<file path="src/rtl/seg7_pkg.sv">
// seg7_pkg: shared constants for the seven-segment scanner.
// Holds the nibble width, the blank pattern and the 16 active-low hex
// segment patterns, bit order {g,f,e,d,c,b,a} (0 = segment lit).
package seg7_pkg;
  localparam int NIB_W = 4;

  typedef logic [6:0] seg7_t;

  localparam seg7_t SEG7_OFF   = 7'h7F;
  localparam seg7_t SEG7_HEX_0 = 7'b1000000;
  localparam seg7_t SEG7_HEX_1 = 7'b1111001;
  localparam seg7_t SEG7_HEX_2 = 7'b0100100;
  localparam seg7_t SEG7_HEX_3 = 7'b0110000;
  localparam seg7_t SEG7_HEX_4 = 7'b0011001;
  localparam seg7_t SEG7_HEX_5 = 7'b0010010;
  localparam seg7_t SEG7_HEX_6 = 7'b0000010;
  localparam seg7_t SEG7_HEX_7 = 7'b1111000;
  localparam seg7_t SEG7_HEX_8 = 7'b0000000;
  localparam seg7_t SEG7_HEX_9 = 7'b0010000;
  localparam seg7_t SEG7_HEX_A = 7'b0001000;
  localparam seg7_t SEG7_HEX_B = 7'b0000011;
  localparam seg7_t SEG7_HEX_C = 7'b1000110;
  localparam seg7_t SEG7_HEX_D = 7'b0100001;
  localparam seg7_t SEG7_HEX_E = 7'b0000110;
  localparam seg7_t SEG7_HEX_F = 7'b0001110;
endpackage

</file>
<file path="src/rtl/seg7_scan_mux_if.sv">
// seg7_scan_mux_if: display-side bundle of the scanner.
//   en, value, dp                 : driven by the master (counter logic)
//   seg, seg_dp, light, frame_start: driven by the slave (scanner)
interface seg7_scan_mux_if #(
  parameter int NDIG = 4
);
  logic                en;
  logic [4*NDIG-1:0]   value;
  logic [NDIG-1:0]     dp;
  logic [6:0]          seg;
  logic                seg_dp;
  logic [NDIG-1:0]     light;
  logic                frame_start;

  modport master (output en, value, dp, input seg, seg_dp, light, frame_start);
  modport slave  (input en, value, dp, output seg, seg_dp, light, frame_start);
endinterface

</file>
<file path="src/rtl/seg7_hex_decode.sv">
// seg7_hex_decode: combinational 4-bit hex to 7-segment decode.
//   nib : hex digit in
//   seg : {g,f,e,d,c,b,a}, active-low
module seg7_hex_decode
  import seg7_pkg::*;
(
  input  logic [NIB_W-1:0] nib,
  output seg7_t            seg
);
  always_comb begin
    seg = SEG7_OFF;
    case (nib)
      4'h0: seg = SEG7_HEX_0;
      4'h1: seg = SEG7_HEX_1;
      4'h2: seg = SEG7_HEX_2;
      4'h3: seg = SEG7_HEX_3;
      4'h4: seg = SEG7_HEX_4;
      4'h5: seg = SEG7_HEX_5;
      4'h6: seg = SEG7_HEX_6;
      4'h7: seg = SEG7_HEX_7;
      4'h8: seg = SEG7_HEX_8;
      4'h9: seg = SEG7_HEX_9;
      4'hA: seg = SEG7_HEX_A;
      4'hB: seg = SEG7_HEX_B;
      4'hC: seg = SEG7_HEX_C;
      4'hD: seg = SEG7_HEX_D;
      4'hE: seg = SEG7_HEX_E;
      default: seg = SEG7_HEX_F;
    endcase
  end
endmodule

</file>
<file path="src/rtl/seg7_scan_mux.sv">
// seg7_scan_mux: time-multiplexed scanner for NDIG common-anode digits.
//   CLK, RST    : clock (rising edge), async active-high reset
//   bus.en      : scan enable, low forces the display dark
//   bus.value   : hex nibbles, nibble i = digit i (digit 0 rightmost)
//   bus.dp      : per-digit decimal point request
//   bus.seg     : {g,f,e,d,c,b,a}, active-low   bus.seg_dp : active-low
//   bus.light   : digit enables, active-low      bus.frame_start : slot-0 pulse
// Each slot is PRESCALE cycles, the first BLANK_CYCLES of which are dark.
// value/dp are snapshotted at the start of slot 0 so a frame never tears.
// Optional: define SEG7_LZ_SUPPRESS_EN for leading-zero suppression.
module seg7_scan_mux
  import seg7_pkg::*;
#(
  parameter int NDIG         = 4,
  parameter int PRESCALE     = 50000,
  parameter int BLANK_CYCLES = 2
) (
  input logic          CLK,
  input logic          RST,
  seg7_scan_mux_if.slave bus
);
  localparam int CW = (PRESCALE > 1) ? $clog2(PRESCALE) : 1;
  localparam int IW = $clog2(NDIG);
  localparam logic [CW-1:0] CNT_LAST  = CW'(PRESCALE - 1);
  localparam logic [CW-1:0] CNT_BLANK = CW'(BLANK_CYCLES);
  localparam logic [IW-1:0] IDX_LAST  = IW'(NDIG - 1);

  logic [CW-1:0]                 cnt;
  logic [IW-1:0]                 idx;
  logic [NDIG-1:0][NIB_W-1:0]    val_in, shadow, frame_val;
  logic [NDIG-1:0]               dp_sh, frame_dp, frame_sup;
  logic                          take, blank;
  seg7_t                         hex;

  seg7_t                         seg_q;
  logic                          seg_dp_q, fs_q;
  logic [NDIG-1:0]               light_q;

  assign val_in = bus.value;
  assign take   = bus.en && (cnt == '0) && (idx == '0);
  assign blank  = cnt < CNT_BLANK;

  // On the snapshot cycle the shadow is not loaded yet, so bypass the
  // incoming value; this matters when BLANK_CYCLES = 0.
  assign frame_val = take ? val_in : shadow;
  assign frame_dp  = take ? bus.dp : dp_sh;

`ifdef SEG7_LZ_SUPPRESS_EN
  logic [NDIG:0]   chain;
  logic [NDIG-1:0] sup_q;

  // chain[i]: digit i and every digit above it are zero with no dp.
  // Digit 0 is never suppressed.
  always_comb begin
    chain       = '0;
    chain[NDIG] = 1'b1;
    for (int i = NDIG - 1; i >= 1; i--)
      chain[i] = (val_in[i] == '0) && !bus.dp[i] && chain[i+1];
  end

  always_ff @(posedge CLK or posedge RST)
    if (RST)       sup_q <= '0;
    else if (take) sup_q <= chain[NDIG-1:0];

  assign frame_sup = take ? chain[NDIG-1:0] : sup_q;
`else
  assign frame_sup = '0;
`endif

  seg7_hex_decode u_dec (
    .nib (frame_val[idx]),
    .seg (hex)
  );

  always_ff @(posedge CLK or posedge RST)
    if (RST) begin
      cnt      <= '0;
      idx      <= '0;
      shadow   <= '0;
      dp_sh    <= '0;
      seg_q    <= SEG7_OFF;
      seg_dp_q <= 1'b1;
      light_q  <= '1;
      fs_q     <= 1'b0;
    end else if (!bus.en) begin
      cnt      <= '0;
      idx      <= '0;
      seg_q    <= SEG7_OFF;
      seg_dp_q <= 1'b1;
      light_q  <= '1;
      fs_q     <= 1'b0;
    end else begin
      if (take) begin
        shadow <= val_in;
        dp_sh  <= bus.dp;
      end
      fs_q <= take;

      if (cnt == CNT_LAST) begin
        cnt <= '0;
        idx <= (idx == IDX_LAST) ? '0 : idx + 1'b1;
      end else begin
        cnt <= cnt + 1'b1;
      end

      if (blank || frame_sup[idx]) begin
        seg_q    <= SEG7_OFF;
        seg_dp_q <= 1'b1;
        light_q  <= '1;
      end else begin
        seg_q    <= hex;
        seg_dp_q <= ~frame_dp[idx];
        light_q  <= ~(NDIG'(1) << idx);
      end
    end

  assign bus.seg         = seg_q;
  assign bus.seg_dp      = seg_dp_q;
  assign bus.light       = light_q;
  assign bus.frame_start = fs_q;
endmodule
</file>
<file path="src/flat_wrapper.sv">
// flat-port wrapper written by rule: the top's interface ports become plain ports
module seg7_scan_mux_flat import seg7_pkg::*;
#(
  parameter int NDIG         = 4,
  parameter int PRESCALE     = 50000,
  parameter int BLANK_CYCLES = 2
)
  (CLK, RST, bus_en, bus_value, bus_dp, bus_seg, bus_seg_dp, bus_light, bus_frame_start);
  seg7_scan_mux_if #(.NDIG(NDIG)) bus_i ();
  input logic CLK;
  input logic RST;
  input wire logic [$bits(bus_i.en)-1:0] bus_en;
  input wire logic [$bits(bus_i.value)-1:0] bus_value;
  input wire logic [$bits(bus_i.dp)-1:0] bus_dp;
  output wire logic [$bits(bus_i.seg)-1:0] bus_seg;
  output wire logic [$bits(bus_i.seg_dp)-1:0] bus_seg_dp;
  output wire logic [$bits(bus_i.light)-1:0] bus_light;
  output wire logic [$bits(bus_i.frame_start)-1:0] bus_frame_start;
  assign bus_i.en = bus_en;
  assign bus_i.value = bus_value;
  assign bus_i.dp = bus_dp;
  assign bus_seg = bus_i.seg;
  assign bus_seg_dp = bus_i.seg_dp;
  assign bus_light = bus_i.light;
  assign bus_frame_start = bus_i.frame_start;
  seg7_scan_mux #(.NDIG(NDIG), .PRESCALE(PRESCALE), .BLANK_CYCLES(BLANK_CYCLES)) u_core (.CLK(CLK), .RST(RST), .bus(bus_i));
endmodule
</file>
<file path="config.mk">
export PLATFORM = ihp-sg13g2
export DESIGN_NAME = seg7_scan_mux_flat
export DESIGN_NICKNAME = d
export VERILOG_FILES = /design/src/rtl/seg7_pkg.sv /design/src/rtl/seg7_scan_mux_if.sv /design/src/rtl/seg7_hex_decode.sv /design/src/rtl/seg7_scan_mux.sv /design/src/flat_wrapper.sv
export SDC_FILE = /design/constraint.sdc
export NUM_CORES = 1
export LEC_CHECK = 0
export ABC_CLOCK_PERIOD_IN_PS = 2200
export CAP_MARGIN = 15
export CORE_UTILIZATION = 61
export DETAILED_ROUTE_END_ITERATION = 10
export DONT_BUFFER_PORTS = 1
export PLACE_DENSITY = 0.81
export SYNTH_ARGS = -nofsm -noshare
export SYNTH_HDL_FRONTEND = slang
export SYNTH_HIERARCHICAL = 1
export SYNTH_SLANG_ARGS = --single-unit
</file>
<file path="constraint.sdc">
create_clock -name CLK -period 2.2 [get_ports CLK]
set_input_delay 0.11 -clock CLK [delete_from_list [all_inputs] [get_ports CLK]]
set_output_delay 0.11 -clock CLK [all_outputs]
set_load 0.02 [all_outputs]
</file>
<file path="ihp-sg13g2_excerpts/config.mk">
# Some lines of ihp-sg13g2/config.mk
# A value set with ?= is a default, which the design's own settings replace.
export DONT_USE_CELLS += \
sg13g2_lgcp_1 \
sg13g2_sighold \
sg13g2_slgcp_1 \
sg13g2_dfrbp_2
export IO_PLACER_V ?= Metal2
export IO_PLACER_H ?= Metal3
export MIN_ROUTING_LAYER    ?= Metal2
export MAX_ROUTING_LAYER    ?= Metal5
</file>
<file path="ihp-sg13g2_excerpts/tech.lef">
# Some lines of ihp-sg13g2/lef/sg13g2_tech.lef
LAYER Metal1
  TYPE ROUTING ;
  DIRECTION HORIZONTAL ;
  PITCH 0.42 ;
  WIDTH 0.16 ;
END Metal1
LAYER Metal2
  TYPE ROUTING ;
  DIRECTION VERTICAL ;
  PITCH 0.48 ;
  WIDTH 0.20 ;
END Metal2
LAYER Metal3
  TYPE ROUTING ;
  DIRECTION HORIZONTAL ;
  PITCH 0.42 ;
  WIDTH 0.20 ;
END Metal3
LAYER Metal4
  TYPE ROUTING ;
  DIRECTION VERTICAL ;
  PITCH 0.48 ;
  WIDTH 0.20 ;
END Metal4
LAYER Metal5
  TYPE ROUTING ;
  DIRECTION HORIZONTAL ;
  PITCH 0.42 ;
  WIDTH 0.20 ;
END Metal5
# Some lines of ihp-sg13g2/lef/sg13g2_stdcell.lef
SITE CoreSite
  CLASS CORE ;
  SIZE 0.48 BY 3.78 ;
END CoreSite
</file>
<file path="ihp-sg13g2_excerpts/setRC.tcl">
# Some lines of ihp-sg13g2/setRC.tcl
# Resistance in kohm and capacitance in pF, per um of wire. Final timing uses extracted values instead.
set_layer_rc -layer Metal2 -resistance 2.53519E-03 -capacitance 1.69121E-04
set_layer_rc -layer Metal3 -resistance 1.54329E-03 -capacitance 1.82832E-04
set_layer_rc -layer Metal4 -resistance 6.31424E-04 -capacitance 1.66454E-04
set_layer_rc -layer Metal5 -resistance 6.84051E-04 -capacitance 8.57431E-05
set_wire_rc -signal -resistance 2.07259E-03 -capacitance 1.73072E-04
set_wire_rc -clock -resistance 2.48603E-03 -capacitance 1.44812E-04
</file>
<file path="ihp-sg13g2_excerpts/cells.lib">
/* An excerpt, not the whole library; the values are those that the flow read. Cells: for some kinds
   of gate, the type with the most total area after synthesis (run 1). Some cells of the worst setup
   path after layout (run 1) are included. Delay tables are given for some arcs of that path, cut to
   the rows and columns near its slews and loads. Of an arc's conditions, only those that set its
   delay on the path are kept. The other tables are samples, cut to their first index points.
   Everything else is left out. */
/* ihp-sg13g2/lib/sg13g2_stdcell_typ_1p20V_25C.lib */
library (sg13g2_stdcell_typ_1p20V_25C) {
  delay_model : table_lookup;
  capacitive_load_unit (1,pf);
  leakage_power_unit : "1pW";
  time_unit : "1ns";
  voltage_unit : "1V";
  nom_temperature : 25;
  nom_voltage : 1.2;
  operating_conditions (sg13g2_stdcell_typ_1p20V_25C) {
    process : 1;
    temperature : 25;
    voltage : 1.2;
  }
  power_lut_template (POWER_7x7ds1) {
    variable_1 : input_transition_time;
    variable_2 : total_output_net_capacitance;
  }
  lu_table_template (TIMING_DELAY_7x7ds1) {
    variable_1 : input_net_transition;
    variable_2 : total_output_net_capacitance;
  }
  power_lut_template (passive_POWER_7x1ds1) {
    variable_1 : input_transition_time;
  }
  cell (sg13g2_a22oi_1) {
    area : 10.8486;
    pin (Y) {
      direction : "output";
      function : "!((A1*A2)+(B1*B2))";
      timing () {
        related_pin : "B1";
        timing_sense : negative_unate;
        timing_type : combinational;
        when : "(A1 * !A2)";
        cell_rise (TIMING_DELAY_7x7ds1) {
          index_1 ("0.0186, 0.0966");
          index_2 ("0.001, 0.0234, 0.039");
          values ( \
            "0.0570122, 0.189285, 0.279486", \
            "0.0875936, 0.225227, 0.315707" \
          );
        }
      }
    }
    pin (A1) {
      direction : "input";
      capacitance : 0.00310361;
    }
    pin (A2) {
      direction : "input";
      capacitance : 0.00309569;
    }
    pin (B1) {
      direction : "input";
      capacitance : 0.00303787;
    }
    pin (B2) {
      direction : "input";
      capacitance : 0.00301539;
    }
  }
  cell (sg13g2_and2_1) {
    area : 9.072;
    cell_leakage_power : 137.61;
    pin (X) {
      direction : "output";
      function : "(A*B)";
      timing () {
        related_pin : "B";
        timing_sense : positive_unate;
        timing_type : combinational;
        cell_fall (TIMING_DELAY_7x7ds1) {
          index_1 ("0.0966, 0.174");
          index_2 ("0.001, 0.0234");
          values ( \
            "0.0973659, 0.155017", \
            "0.120862, 0.179861" \
          );
        }
      }
    }
    pin (A) {
      direction : "input";
      capacitance : 0.00254256;
    }
    pin (B) {
      direction : "input";
      capacitance : 0.00253612;
    }
  }
  cell (sg13g2_buf_2) {
    area : 9.072;
    pin (X) {
      direction : "output";
      function : "A";
      timing () {
        related_pin : "A";
        timing_sense : positive_unate;
        timing_type : combinational;
        cell_rise (TIMING_DELAY_7x7ds1) {
          index_1 ("0.0966, 0.174");
          index_2 ("0.0468, 0.078");
          values ( \
            "0.164723, 0.20844", \
            "0.190429, 0.234213" \
          );
        }
      }
    }
    pin (A) {
      direction : "input";
      capacitance : 0.00261926;
    }
  }
  cell (sg13g2_dfrbpq_1) {
    area : 48.9888;
    cell_leakage_power : 510.516;
    pin (Q) {
      direction : "output";
      function : "IQ";
      timing () {
        related_pin : "CLK";
        timing_sense : non_unate;
        timing_type : rising_edge;
        cell_fall (TIMING_DELAY_7x7ds1) {
          index_1 ("0.0186, 0.0966");
          index_2 ("0.001, 0.0234, 0.039");
          values ( \
            "0.154285, 0.209118, 0.243731", \
            "0.191894, 0.246853, 0.281603" \
          );
        }
      }
    }
    pin (CLK) {
      direction : "input";
      capacitance : 0.00276968;
      internal_power () {
        rise_power (passive_POWER_7x1ds1) {
          index_1 ("0.0186, 0.0966, 0.174");
          values ( \
            "0.0110468, 0.0106605, 0.0106869" \
          );
        }
      }
    }
    pin (D) {
      direction : "input";
      capacitance : 0.00141962;
    }
    pin (RESET_B) {
      direction : "input";
      capacitance : 0.00508666;
    }
    ff (IQ,IQN) {
      clear : "RESET_B'";
      clocked_on : "CLK";
      next_state : "D";
    }
  }
  cell (sg13g2_mux2_2) {
    area : 19.9584;
    cell_leakage_power : 309.292;
    pin (X) {
      direction : "output";
      function : "(!S*A0)+(S*A1)";
      internal_power () {
        related_pin : "S";
        rise_power (POWER_7x7ds1) {
          index_1 ("0.0186, 0.0966");
          index_2 ("0.001, 0.0468");
          values ( \
            "0.0128324, 0.0136033", \
            "0.0127998, 0.0135162" \
          );
        }
      }
    }
    pin (A0) {
      direction : "input";
      capacitance : 0.00277208;
    }
    pin (A1) {
      direction : "input";
      capacitance : 0.00287527;
    }
    pin (S) {
      direction : "input";
      capacitance : 0.00504218;
    }
  }
  cell (sg13g2_nand2_1) {
    area : 7.2576;
    cell_leakage_power : 81.2456;
    pin (Y) {
      direction : "output";
      function : "!(A*B)";
    }
    pin (A) {
      direction : "input";
      capacitance : 0.00288593;
    }
    pin (B) {
      direction : "input";
      capacitance : 0.00297812;
    }
  }
  cell (sg13g2_nand4_1) {
    area : 10.8864;
    pin (Y) {
      direction : "output";
      function : "!(A*B*C*D)";
      timing () {
        related_pin : "B";
        timing_sense : negative_unate;
        timing_type : combinational;
        cell_fall (TIMING_DELAY_7x7ds1) {
          index_1 ("0.0966, 0.174");
          index_2 ("0.001, 0.0234, 0.039");
          values ( \
            "0.0971045, 0.281225, 0.404159", \
            "0.115536, 0.311595, 0.435433" \
          );
        }
      }
    }
    pin (A) {
      direction : "input";
      capacitance : 0.00287103;
    }
    pin (B) {
      direction : "input";
      capacitance : 0.00301034;
    }
    pin (C) {
      direction : "input";
      capacitance : 0.00302907;
    }
    pin (D) {
      direction : "input";
      capacitance : 0.00299934;
    }
  }
  cell (sg13g2_nor2_1) {
    area : 7.2576;
    pin (Y) {
      direction : "output";
      function : "!(A+B)";
      timing () {
        related_pin : "A";
        timing_sense : negative_unate;
        timing_type : combinational;
        cell_rise (TIMING_DELAY_7x7ds1) {
          index_1 ("0.0186, 0.0966");
          index_2 ("0.001, 0.0234");
          values ( \
            "0.0419479, 0.172917", \
            "0.0656106, 0.20404" \
          );
        }
      }
    }
    pin (A) {
      direction : "input";
      capacitance : 0.00304068;
    }
    pin (B) {
      direction : "input";
      capacitance : 0.00291906;
    }
  }
  cell (sg13g2_xnor2_1) {
    area : 14.5152;
    cell_leakage_power : 194.767;
    pin (Y) {
      direction : "output";
      function : "!(A^B)";
    }
    pin (A) {
      direction : "input";
      capacitance : 0.00562179;
    }
    pin (B) {
      direction : "input";
      capacitance : 0.00508831;
    }
  }
}
</file>
# --- Cells and area after synthesis (run 1), for the excerpt's cell types ---
synth_cell_usage:
  columns: ["lib_cell", "n", "total_area_um2"]
  rows:
  - ["dfrbpq_1", 51, 2498.4]
  - ["mux2_2", 11, 219.5]
  - ["xnor2_1", 12, 174.2]
  - ["and2_1", 16, 145.2]
  - ["nand2_1", 20, 145.2]
  - ["nor2_1", 15, 108.9]
  - ["nand4_1", 4, 43.5]
  - ["a22oi_1", 4, 43.4]
  - ["buf_2", 2, 18.1]
  - ["types not in the excerpt (22)", 84, 1072.3]
  - ["total", 219, 4468.7]

# --- Slew, load and delay along the final worst setup path (run 1) ---
# Extracted parasitics: loads include the wires, and delays are computed at the effective capacitance, not at the whole load.
layout_path_start:
  kind: "flip-flop to flip-flop"
  launch_clk_at_ns: 0.2196
layout_arcs:
  columns: ["lib_cell", "pins", "edges", "wire_delay_in_ns", "input_slew_ns", "output_load_pF", "arc_delay_ns", "t_out_ns"]
  rows:
  - ["dfrbpq_1", "CLK -> Q", "rise -> fall", 0.0000, 0.0466, 0.0230, 0.2215, 0.4412]
  - ["nor4_2", "A -> Y", "fall -> rise", 0.0002, 0.0771, 0.0089, 0.1776, 0.6191]
  - ["nand4_1", "B -> Y", "rise -> fall", 0.0001, 0.1362, 0.0131, 0.2089, 0.8281]
  - ["nor2_2", "A -> Y", "fall -> rise", 0.0002, 0.1814, 0.0293, 0.1810, 1.0092]
  - ["buf_2", "A -> X", "rise -> rise", 0.0004, 0.1467, 0.0486, 0.1836, 1.1932]
  - ["mux2_2", "S -> X", "rise -> fall", 0.0003, 0.1064, 0.0069, 0.2062, 1.3996]
  - ["mux4_1", "A3 -> X", "fall -> fall", 0.0001, 0.0417, 0.0355, 0.2923, 1.6921]
  - ["and2_1", "B -> X", "fall -> fall", 0.0007, 0.1358, 0.0212, 0.1618, 1.8545]
  - ["a22oi_1", "B1 -> Y", "fall -> rise", 0.0001, 0.0761, 0.0070, 0.1158, 1.9704]
  - ["nand2_1", "B -> Y", "rise -> fall", 0.0001, 0.1014, 0.0036, 0.0728, 2.0433]
  - ["nor2_1", "A -> Y", "fall -> rise", 0.0000, 0.0408, 0.0024, 0.0572, 2.1005]
layout_capture:
  arrival_time_ns: 2.1006
  required_time_ns: 2.2995
  setup_slack_ns: 0.1989

==> impl_metrics.yaml, run 1 <==
status:
  status: "complete, no violations"
clock_network:
  cts.repair.resized: 0
  cts_tree: "built"
  cts_setup_buffers: 0
  numCtsBuffers: 9
  root_buffer: "buf_4"
  clockBufferDepth: 2
  worstSkewPairLatency_ps: 220
  cts_sinks: 51
  cts.clk_slew.worst_paths_ps: 50
  h-tree-depth: 3
synth:
  syn_inst: 219
  syn-cell-area_um2: 4470
  yosysWarnings: 5
  synth_seq_area_share: 0.559
  synth_cell_types: 31
  synth_seq_cells: 51
  yosys.area.top_type_share: 0.559
  ys_top_cells_by_area: "dfrbpq_1 (56%), mux2_2 (4.9%), mux2_1 (4.1%)"
  syn_area_per_cell_um2: 20.4
  synth_area_leader_cell: "dfrbpq_1"
  syn_nets: 242
flow_run:
  drv_cap: 0
grt:
  grt-ovfl-total: 0
  grt_max_degree: 13
  grt_antenna_before_repair: 0
  grt_pass1_wl_um: 10000
  track_usage: 0.0626
  grt_pass1_vias: 1624
sta:
  max_freq_mhz: 500
  setup_tns_ps: 0
  slew_viol_final: 0
  fin_crit_sh: 0.910
  hold_viol: 0
  slew_headroom: 0.897
  rsz0062_at_grt: "no"
  drv_fanout: 0
  fin_skew_ps: 5.03
  period_minus_slack_ps: 2000
  worst_pin_slew_ps: 257
  worst_slack_ps: 199
  setup_viol_count_final: 0
detailed_routing:
  drc_errors: 0
  num_vias: 1526
  dr.pass1.iters: 4
  wl_per_cell_um: 25.1
  ant_nets: 0
  wirelength_um: 6210
  metal2_length_um: 3340
  drt_iter0_drc: 59
  metal3_length_um: 2820
  metal4WireLength_um: 49
  avgViaCountPerCell: 6.15
placement:
  place_congestion: 0.486
  portBuffers: 0
  dp_slack_ps: 210
  dp_hpwl_um: 4650
  place_inst: 224
die:
  dieArea_um2: 14500
  die_h_um: 121
  die_x_um: 121
  initial_core_util: 0.633
  floorplan.rows: 22
  design.core.area_um2: 7070
  tap_cells: 0
  ios: 36
cells_and_area:
  nFillCells: 325
  final-seq-area_um2: 2500
  nets: 268
  multi_input_area_um2: 1700
  syn_to_final_growth_pct: 5.64
  final_cell_count_no_fill: 248
  diodes: 0
  drive_gt1_frac: 0.117
min_path:
  hold_path.class: "primary input to register"
pwr:
  peakVddDrop_mv: 3.76
  powerDensity_nw_per_um2: 433
  fin_total_pwr_mw: 2.04
  p_leak_nw: 174
setup_path:
  crit_arrival_ps: 2100
  timing.critical_path.to_type: "register"
  r2r_slack_ps: 200
  path_class: "register to register"
  worstPathMaxFanout: 8
  cp.required_ps: 2300
  start_kind: "register"
## routing by layer
layer | GRT usage | vias up | share of wire
Metal1 | - | 825 | -
Metal2 | 0.157 | 680 | 0.54
Metal3 | 0.100 | 21 | 0.45
Metal4 | 0 | 0 | 0.0079
Metal5 | 0 | - | 0
## cells in the final DEF, fill, tap and decap left out, drive strengths merged
cell / netlist / routed
nor2b: 6 / 6
and2: 16 / 16
dfrbpq: 51 / 51
xor2: 5 / 5
xnor2: 12 / 12
mux4: 4 / 4
nand3b: 1 / 1
nor2: 17 / 17
nand2: 20 / 20
inv: 21 / 26
a221oi: 1 / 1
nor3: 5 / 5
nand4: 4 / 4
buf: 9 / 25
mux2: 21 / 21
dlygate4sd3: 0 / 8
o21ai: 5 / 5
and4: 4 / 4
nor4: 3 / 3
nand3: 5 / 5
nand2b: 3 / 3
a22oi: 4 / 4
a21oi: 2 / 2
## critical path, stage by stage, from the launching register on
cell	delay [ps]
dfrbpq_1	220
nor4_2	180
nand4_1	210
nor2_2	180
buf_2	180
mux2_2	210
mux4_1	290
and2_1	160
a22oi_1	120
nand2_1	70
nor2_1	60
## what timing repair did
item,in CTS,in global routing
setup endpoints to repair,0,3
hold endpoints to repair,12,7
hold buffers,1,7
## worst paths after layout
kind / start / to / depth (start not counted)
worst max-delay path: u_core/cnt[10] / u_core/bus.seg[5] / 10
worst min-delay path: bus_dp[2] / u_core/dp_sh[2] / 1
worst max register to register: u_core/cnt[10] / u_core/bus.seg[5] / 10
worst min register to register: u_core/shadow[14] / u_core/shadow[14] / 1
max in group asynchronous: RST / u_core/shadow[9] / 4
min in group asynchronous: RST / u_core/bus.frame_start / 1
## sequential cells by signal, summed over array words and instances (netlist names)
register	flops
u_core/dp_sh	4
u_core/bus.frame_start	1
u_core/idx	2
u_core/shadow	16
u_core/bus.seg_dp	1
u_core/cnt	16
u_core/bus.light	4
u_core/bus.seg	7
## area by class of cell
cell class | instances | share of cell area
timing repair buffer | 24 | 0.0527
inverter | 21 | 0.0242
clock buffer | 9 | 0.0277
sequential | 51 | 0.529
multi-input combinational | 138 | 0.360
clock inverter | 5 | 0.00576
## synth_stat cells
master / count
nor2_1: 15
nor2b_2: 3
nor4_2: 2
a22oi_1: 4
nor3_1: 4
nor2_2: 2
mux2_1: 10
mux4_1: 4
buf_4: 2
and4_1: 4
nand3b_1: 1
a21oi_1: 2
dfrbpq_1: 51
xor2_1: 5
buf_16: 1
nand4_1: 4
xnor2_1: 12
nand2b_1: 3
nand2_1: 20
nand3_1: 5
buf_2: 2
nor2b_1: 3
mux2_2: 11
buf_1: 2
nor4_1: 1
nor3_2: 1
a221oi_1: 1
o21ai_1: 5
and2_1: 16
buf_8: 2
inv_1: 21
## stage by stage
| stage | hold slack (ps) | utilization | area (um^2) |
|---|---|---|---|
| after floorplan | 189 | - | 4470 |
| after global placement | 197 | 0.625 | 4420 |
| after detailed placement | 204 | 0.625 | 4420 |
| after CTS | 6.43 | 0.650 | 4590 |
| after global routing | 1.29 | 0.668 | 4720 |
| final | 19.3 | 0.668 | 4720 |
## power breakdown
part / switching (mW) / internal [mW]
clock: 0.191 / 0.158
combinational: 0.129 / 0.144
sequential: 0.0321 / 1.39
## logic make-up after synthesis
| family | count (synthesis) | share of synthesized area |
|---|---|---|
| and+or+nand+nor | 84 | 0.175 |
| buffers and inverters | 30 | 0.0601 |
| AOI/OAI and AO/OA | 12 | 0.0272 |
| muxes | 25 | 0.124 |
| DFF | 51 | 0.559 |
| xor gates and xnor gates | 17 | 0.0552 |
Note: power is estimated with default switching activity, not from simulation.
==> inputs of run 2 (changes only) <==
--- a/config.mk
+++ b/config.mk
@@ -6,11 +6,10 @@
 export NUM_CORES = 1
 export LEC_CHECK = 0
 export ABC_CLOCK_PERIOD_IN_PS = 2200
-export CAP_MARGIN = 15
-export CORE_UTILIZATION = 61
+export CORE_UTILIZATION = 49
 export DETAILED_ROUTE_END_ITERATION = 10
 export DONT_BUFFER_PORTS = 1
-export PLACE_DENSITY = 0.81
+export PLACE_DENSITY = 0.67
 export SYNTH_ARGS = -nofsm -noshare
 export SYNTH_HDL_FRONTEND = slang
 export SYNTH_HIERARCHICAL = 1
==> impl_metrics.yaml, run 2 (synthesized netlist as in run 1, its figures left out) <==
clock_network:
  cts_tree: "built"
  h-tree-depth: 3
  numCtsBuffers: 9
  root_buffer: "buf_4"
  worstSkewPairLatency_ps: 230
  clockBufferDepth: 2
  cts.clk_slew.worst_paths_ps: 50
  cts_sinks: 51
  cts_setup_buffers: 0
min_path:
  whs_path_depth: 1
  hold_path.class: "primary input to register"
  hold_start: "bus_value[1]"
  holdPathEnd: "u_core/shadow[1]"
die:
  tap_cells: 0
  initial_core_util: 0.518
  dieArea_um2: 17000
  die_h_um: 131
  floorplan.rows: 24
  die_x_um: 131
  design.core.area_um2: 8620
  ios: 36
sta:
  period_minus_slack_ps: 1970
  hold_viol: 0
  drv_fanout: 0
  fin_skew_ps: 6.38
  fin_crit_sh: 0.896
  max_freq_mhz: 507
  slew_headroom: 0.896
  rsz0062_at_grt: "no"
  setup_tns_ps: 0
  setup_viol_count_final: 0
  worst_pin_slew_ps: 261
  slew_viol_final: 0
cells_and_area:
  drive_gt1_frac: 0.120
  nets: 271
  mostFrequentLayoutCell: "dfrbpq_1"
  final_cell_mix: "dfrbpq_1 (51), inv_1 (26), nand2_1 (20)"
  diodes: 0
  utilization: 0.555
  syn_to_final_growth_pct: 6.98
placement:
  portBuffers: 0
  dp_hpwl_um: 4570
  place_congestion: 0.487
setup_path:
  crit_chain: "dlygate4sd3_1, buf_1, nor2b_1, nand2_1, nor2_2, buf_2, mux2_2, mux4_1, and2_1, a22oi_1, nand2_1, nor2_1"
  slowest_stage: "dlygate4sd3_1"
  path_class: "primary input to register"
  max_stage_delay_ps: 360
  r2r_end: "u_core/bus.seg[6]"
  cp_common_cell: "nand2_1"
  start_kind: "primary input"
  crit_arrival_ps: 2070
  crit_family: "buffers and inverters"
  worstRegToRegCells: 10
  crit_buf_inv: 3
  timing.critical_path.to_type: "register"
  r2r_slack_ps: 260
  worstPathMaxFanout: 8
  cp.required_ps: 2300
  r2r_start: "u_core/cnt[10]"
grt:
  grt_pass1_wl_um: 9810
  grt-ovfl-total: 0
  track_usage: 0.0522
  grt_max_degree: 13
  grt_antenna_before_repair: 0
  grt_pass1_vias: 1561
detailed_routing:
  wirelength_um: 6330
  num_vias: 1509
  avgViaCountPerCell: 6.01
  drc_errors: 0
  top_layer_used: "Metal4"
  metal3_length_um: 3030
  ant_nets: 0
  metal2_length_um: 3200
  dr.pass1.iters: 4
  metal4WireLength_um: 98
  wl_per_cell_um: 25.2
  drt_iter0_drc: 84
pwr:
  peakVddDrop_mv: 4.44
  powerDensity_nw_per_um2: 429
  p_leak_nw: 264
  fin_total_pwr_mw: 2.05
flow_run:
  drv_cap: 0
status:
  status: "complete, no violations"
-- run 2: changes by cell type in the layout (fill, tap and decap cells not counted), sizes merged --
cell and delta:
dlygate4sd3 +4, buf -1
-- run 2: how the worst max path moves through the flow --
stage	slack (ps)	cells after the start	startpoint	endpoint
3_3_place_gp	290	10	u_core/cnt[6]	u_core/bus.seg[5]
2_1_floorplan	490	11	u_core/cnt[10]	u_core/bus.seg[3]
5_1_grt	80	12	bus_en	u_core/bus.seg[6]
6_report	230	12	bus_en	u_core/bus.seg[6]
4_1_cts	250	11	bus_en	u_core/bus.seg[6]
3_5_place_dp	280	10	u_core/cnt[10]	u_core/bus.seg[5]
-- run 2: stage by stage --
step | area, um^2 | hold slack [ps] | setup WS, ps | cells
final | 4780 | 24.2 | 229 | 251
after global routing | 4780 | 7.00 | 78.8 | 251
after CTS | 4680 | 0.0630 | 254 | 244
after detailed placement | 4410 | 201 | 279 | 223
after global placement | 4410 | 201 | 290 | 223
after floorplan | 4470 | 189 | 491 | 219
-- run 2: cell type report --
| cell class | count | area, um^2 |
|---|---|---|
| inverters | 21 | 114 |
| clock buffers | 9 | 131 |
| multi-input cells | 138 | 1700 |
| fillers | 462 | 3840 |
| flip-flops and latches | 51 | 2500 |
| repair buffers | 27 | 308 |
| clock inverters | 5 | 27.2 |
-- run 2: worst register-to-register path, stage by stage (launching register included) --
cell	delay, ps
dfrbpq_1	230
nor4_2	180
nand4_1	200
nor2_2	170
buf_2	170
mux2_2	210
mux4_1	280
and2_1	150
a22oi_1	100
nand2_1	70
nor2_1	60
-- run 2: layer usage --
layer / track usage / up-vias
Metal5: 0 / -
Metal4: 0 / 0
Metal3: 0.0886 / 25
Metal2: 0.124 / 655
Metal1: - / 829
-- run 2: where the power goes --
group | switching, mW | internal (mW)
Sequential | 0.0312 | 1.39
Clock | 0.196 | 0.158
Combinational | 0.128 | 0.148
-- run 2: what timing repair did --
| item | 4_1_cts | 5_1_grt |
|---|---|---|
| setup endpoints to repair | 0 | 0 |
| hold buffers | 7 | 5 |
| endpoints found under the hold margin | 18 | 5 |
| gates resized for setup | 0 | 0 |
==> inputs of run 3 (changes only) <==
--- a/config.mk
+++ b/config.mk
@@ -5,10 +5,12 @@
 export SDC_FILE = /design/constraint.sdc
 export NUM_CORES = 1
 export LEC_CHECK = 0
+export ABC_AREA = 1
 export ABC_CLOCK_PERIOD_IN_PS = 2200
 export CORE_UTILIZATION = 49
 export DETAILED_ROUTE_END_ITERATION = 10
 export DONT_BUFFER_PORTS = 1
+export GPL_TIMING_DRIVEN = 0
 export PLACE_DENSITY = 0.67
 export SYNTH_ARGS = -nofsm -noshare
 export SYNTH_HDL_FRONTEND = slang
==> impl_metrics.yaml, run 3 <==
pwr:
  p_leak_nw: 251
  fin_total_pwr_mw: 2.04
  peakVddDrop_mv: 2.87
  powerDensity_nw_per_um2: 411
grt:
  track_usage: 0.0621
  grt_max_degree: 9
  grtUsagemetal2: 0.155
  grt_pass1_vias: 1997
  busiest_layer: "Metal2"
  grt-ovfl-total: 0
  grt_pass1_wl_um: 11900
  grt_antenna_before_repair: 0
  grt_util_metal3: 0.100
  grtUsagemetal4: 0
die:
  initial_core_util: 0.518
  ios: 36
  die_h_um: 130
  design.core.area_um2: 8580
  die_x_um: 130
  floorplan.rows: 24
  tap_cells: 0
  dieArea_um2: 17000
clock_network:
  root_buffer: "buf_4"
  numCtsBuffers: 9
  h-tree-depth: 3
  clockBufferDepth: 2
  worstSkewPairLatency_ps: 230
  cts.clk_slew.worst_paths_ps: 50
  cts_tree: "built"
  cts_sinks: 51
setup_path:
  crit_chain: "nor2_2, nand3_1, nor4_2, nand3_1, buf_2, buf_4, buf_4, buf_4, buf_8, o21ai_1, a22oi_1, nand2_2, xor2_1, nor2_1, nor2_2, nor2_2, nor2_1"
  crit_end: "u_core/bus.seg[3]"
  r2r_start: "u_core/cnt[10]"
  r2r_end: "u_core/bus.seg[3]"
  worstPathMaxFanout: 8
  cp-startpoint: "u_core/cnt[10]"
  timing.critical_path.to_type: "register"
  worstRegToRegCells: 17
  crit_family: "simple AND/OR/NAND/NOR gates"
  cp.required_ps: 2310
  start_kind: "register"
  crit_arrival_ps: 2140
  slowest_stage: "dfrbpq_2"
  r2r_slack_ps: 170
  path_class: "register to register"
  max_stage_delay_ps: 200
  crit_buf_inv: 5
  cp.depth: 17
synth:
  ys_top_cells_by_area: "dfrbpq_1 (56%), nand2_1 (7.4%), inv_1 (7.0%)"
  syn_area_per_cell_um2: 15.2
  synth.top_cells.by_count: "inv_1 (57), dfrbpq_1 (51), nand2_1 (45)"
  synth_cell_types: 26
  yosysMostFrequentCell: "inv_1"
  syn_inst: 292
  synthFlopType: "dfrbpq_1"
  synth_seq_area_share: 0.563
  synth_seq_cells: 51
  synth_area_leader_cell: "dfrbpq_1"
  syn_nets: 315
  yosysWarnings: 5
  yosys.area.top_type_share: 0.563
  syn-cell-area_um2: 4440
detailed_routing:
  wl_per_cell_um: 22.2
  drc_errors: 0
  wirelength_um: 7410
  ant_nets: 0
  avgViaCountPerCell: 5.69
  num_vias: 1900
  dr.pass1.iters: 4
  drt_iter0_drc: 91
placement:
  portBuffers: 0
  dp_slack_ps: -189
  dp_hpwl_um: 5490
  place_congestion: 0.479
cells_and_area:
  syn_to_final_growth_pct: 11.5
  drive_gt1_frac: 0.135
  nFillCells: 470
  nets: 354
  utilization: 0.577
  final_cell_mix: "inv_1 (62), dfrbpq_1 (50), nand2_1 (42)"
  diodes: 0
  mostFrequentLayoutCell: "inv_1"
sta:
  fin_skew_ps: 5.41
  slew_headroom: 0.881
  hold_viol: 0
  fin_crit_sh: 0.923
  worst_pin_slew_ps: 299
  setup_viol_count_final: 0
  period_minus_slack_ps: 2030
  max_freq_mhz: 492
  worst_slack_ps: 168
  slew_viol_final: 0
  drv_fanout: 0
  setup_tns_ps: 0
min_path:
  hold_path.class: "primary input to register"
flow_run:
  drv_cap: 0
status:
  status: "complete, no violations"
==> run 3: cell count changes after synthesis, sizes merged, moves of 6 or more <==
cell	change
o21ai	+21
a22oi	+6
nand3	+8
and2	-15
inv	+39
nor2	+24
xnor2	-12
mux2	-21
nand2	+28
nor3	+12
==> run 3: layout make-up <==
class	instances	area, um^2	share of cell area
inverter	60	347	0.0700
multi-input combinational	173	1560	0.315
sequential	51	2500	0.505
clock buffer	9	131	0.0264
timing repair buffer	28	292	0.0590
buffer	8	98.0	0.0198
clock inverter	5	27.2	0.00549
==> run 3: logic make-up after synthesis <==
kind of cell,Yosys count,synth area share
AND/OR/NAND/NOR,135,0.254
XOR/XNOR,1,0.00327
buffers and inverters,68,0.0997
AO/OA/AOI/OAI,37,0.0804
flip-flops,51,0.563
==> run 3: worst min-delay path by stage <==
stage,cells after the start,end,slack (ps),startpoint
4_1_cts,2,u_core/shadow[7],8,bus_value[7]
5_1_grt,2,u_core/shadow[6],2,bus_value[6]
6_report,2,u_core/shadow[12],10,bus_value[12]
3_3_place_gp,2,u_core/cnt[10],220,bus_en
2_1_floorplan,2,u_core/cnt[10],200,bus_en
3_5_place_dp,2,u_core/cnt[10],210,bus_en
==> run 3: repair_timing <==
item | in CTS | in global routing
endpoints found under the hold margin | 5 | 1
setup buffers | 2 | 7
gates cloned | 0 | 0
endpoints found under the setup margin | 7 | 7
pin swaps | 1 | 12
resized for setup | 7 | 17
hold buffers | 2 | 1
==> run 3: metrics by stage <==
stage / cell area (um^2) / cells / hold slack [ps]
3_5_place_dp: 4560 / 308 / 215
4_1_cts: 4820 / 326 / 8.05
5_1_grt: 4950 / 334 / 2.28
6_report: 4950 / 334 / 14.9
2_1_floorplan: 4440 / 292 / 202
3_3_place_gp: 4440 / 292 / 215
==> run 3: metal layers <==
metal | wire (um) | up-vias
Metal1 | - | 1032
Metal2 | 4010 | 853
Metal3 | 3370 | 15
Metal4 | 28 | 0
Metal5 | 0 | -
==> run 3: power breakdown <==
group	total, mW	internal [mW]	switching, mW
logic	0.286	0.112	0.174
registers	1.39	1.37	0.0165
clock network	0.363	0.158	0.205
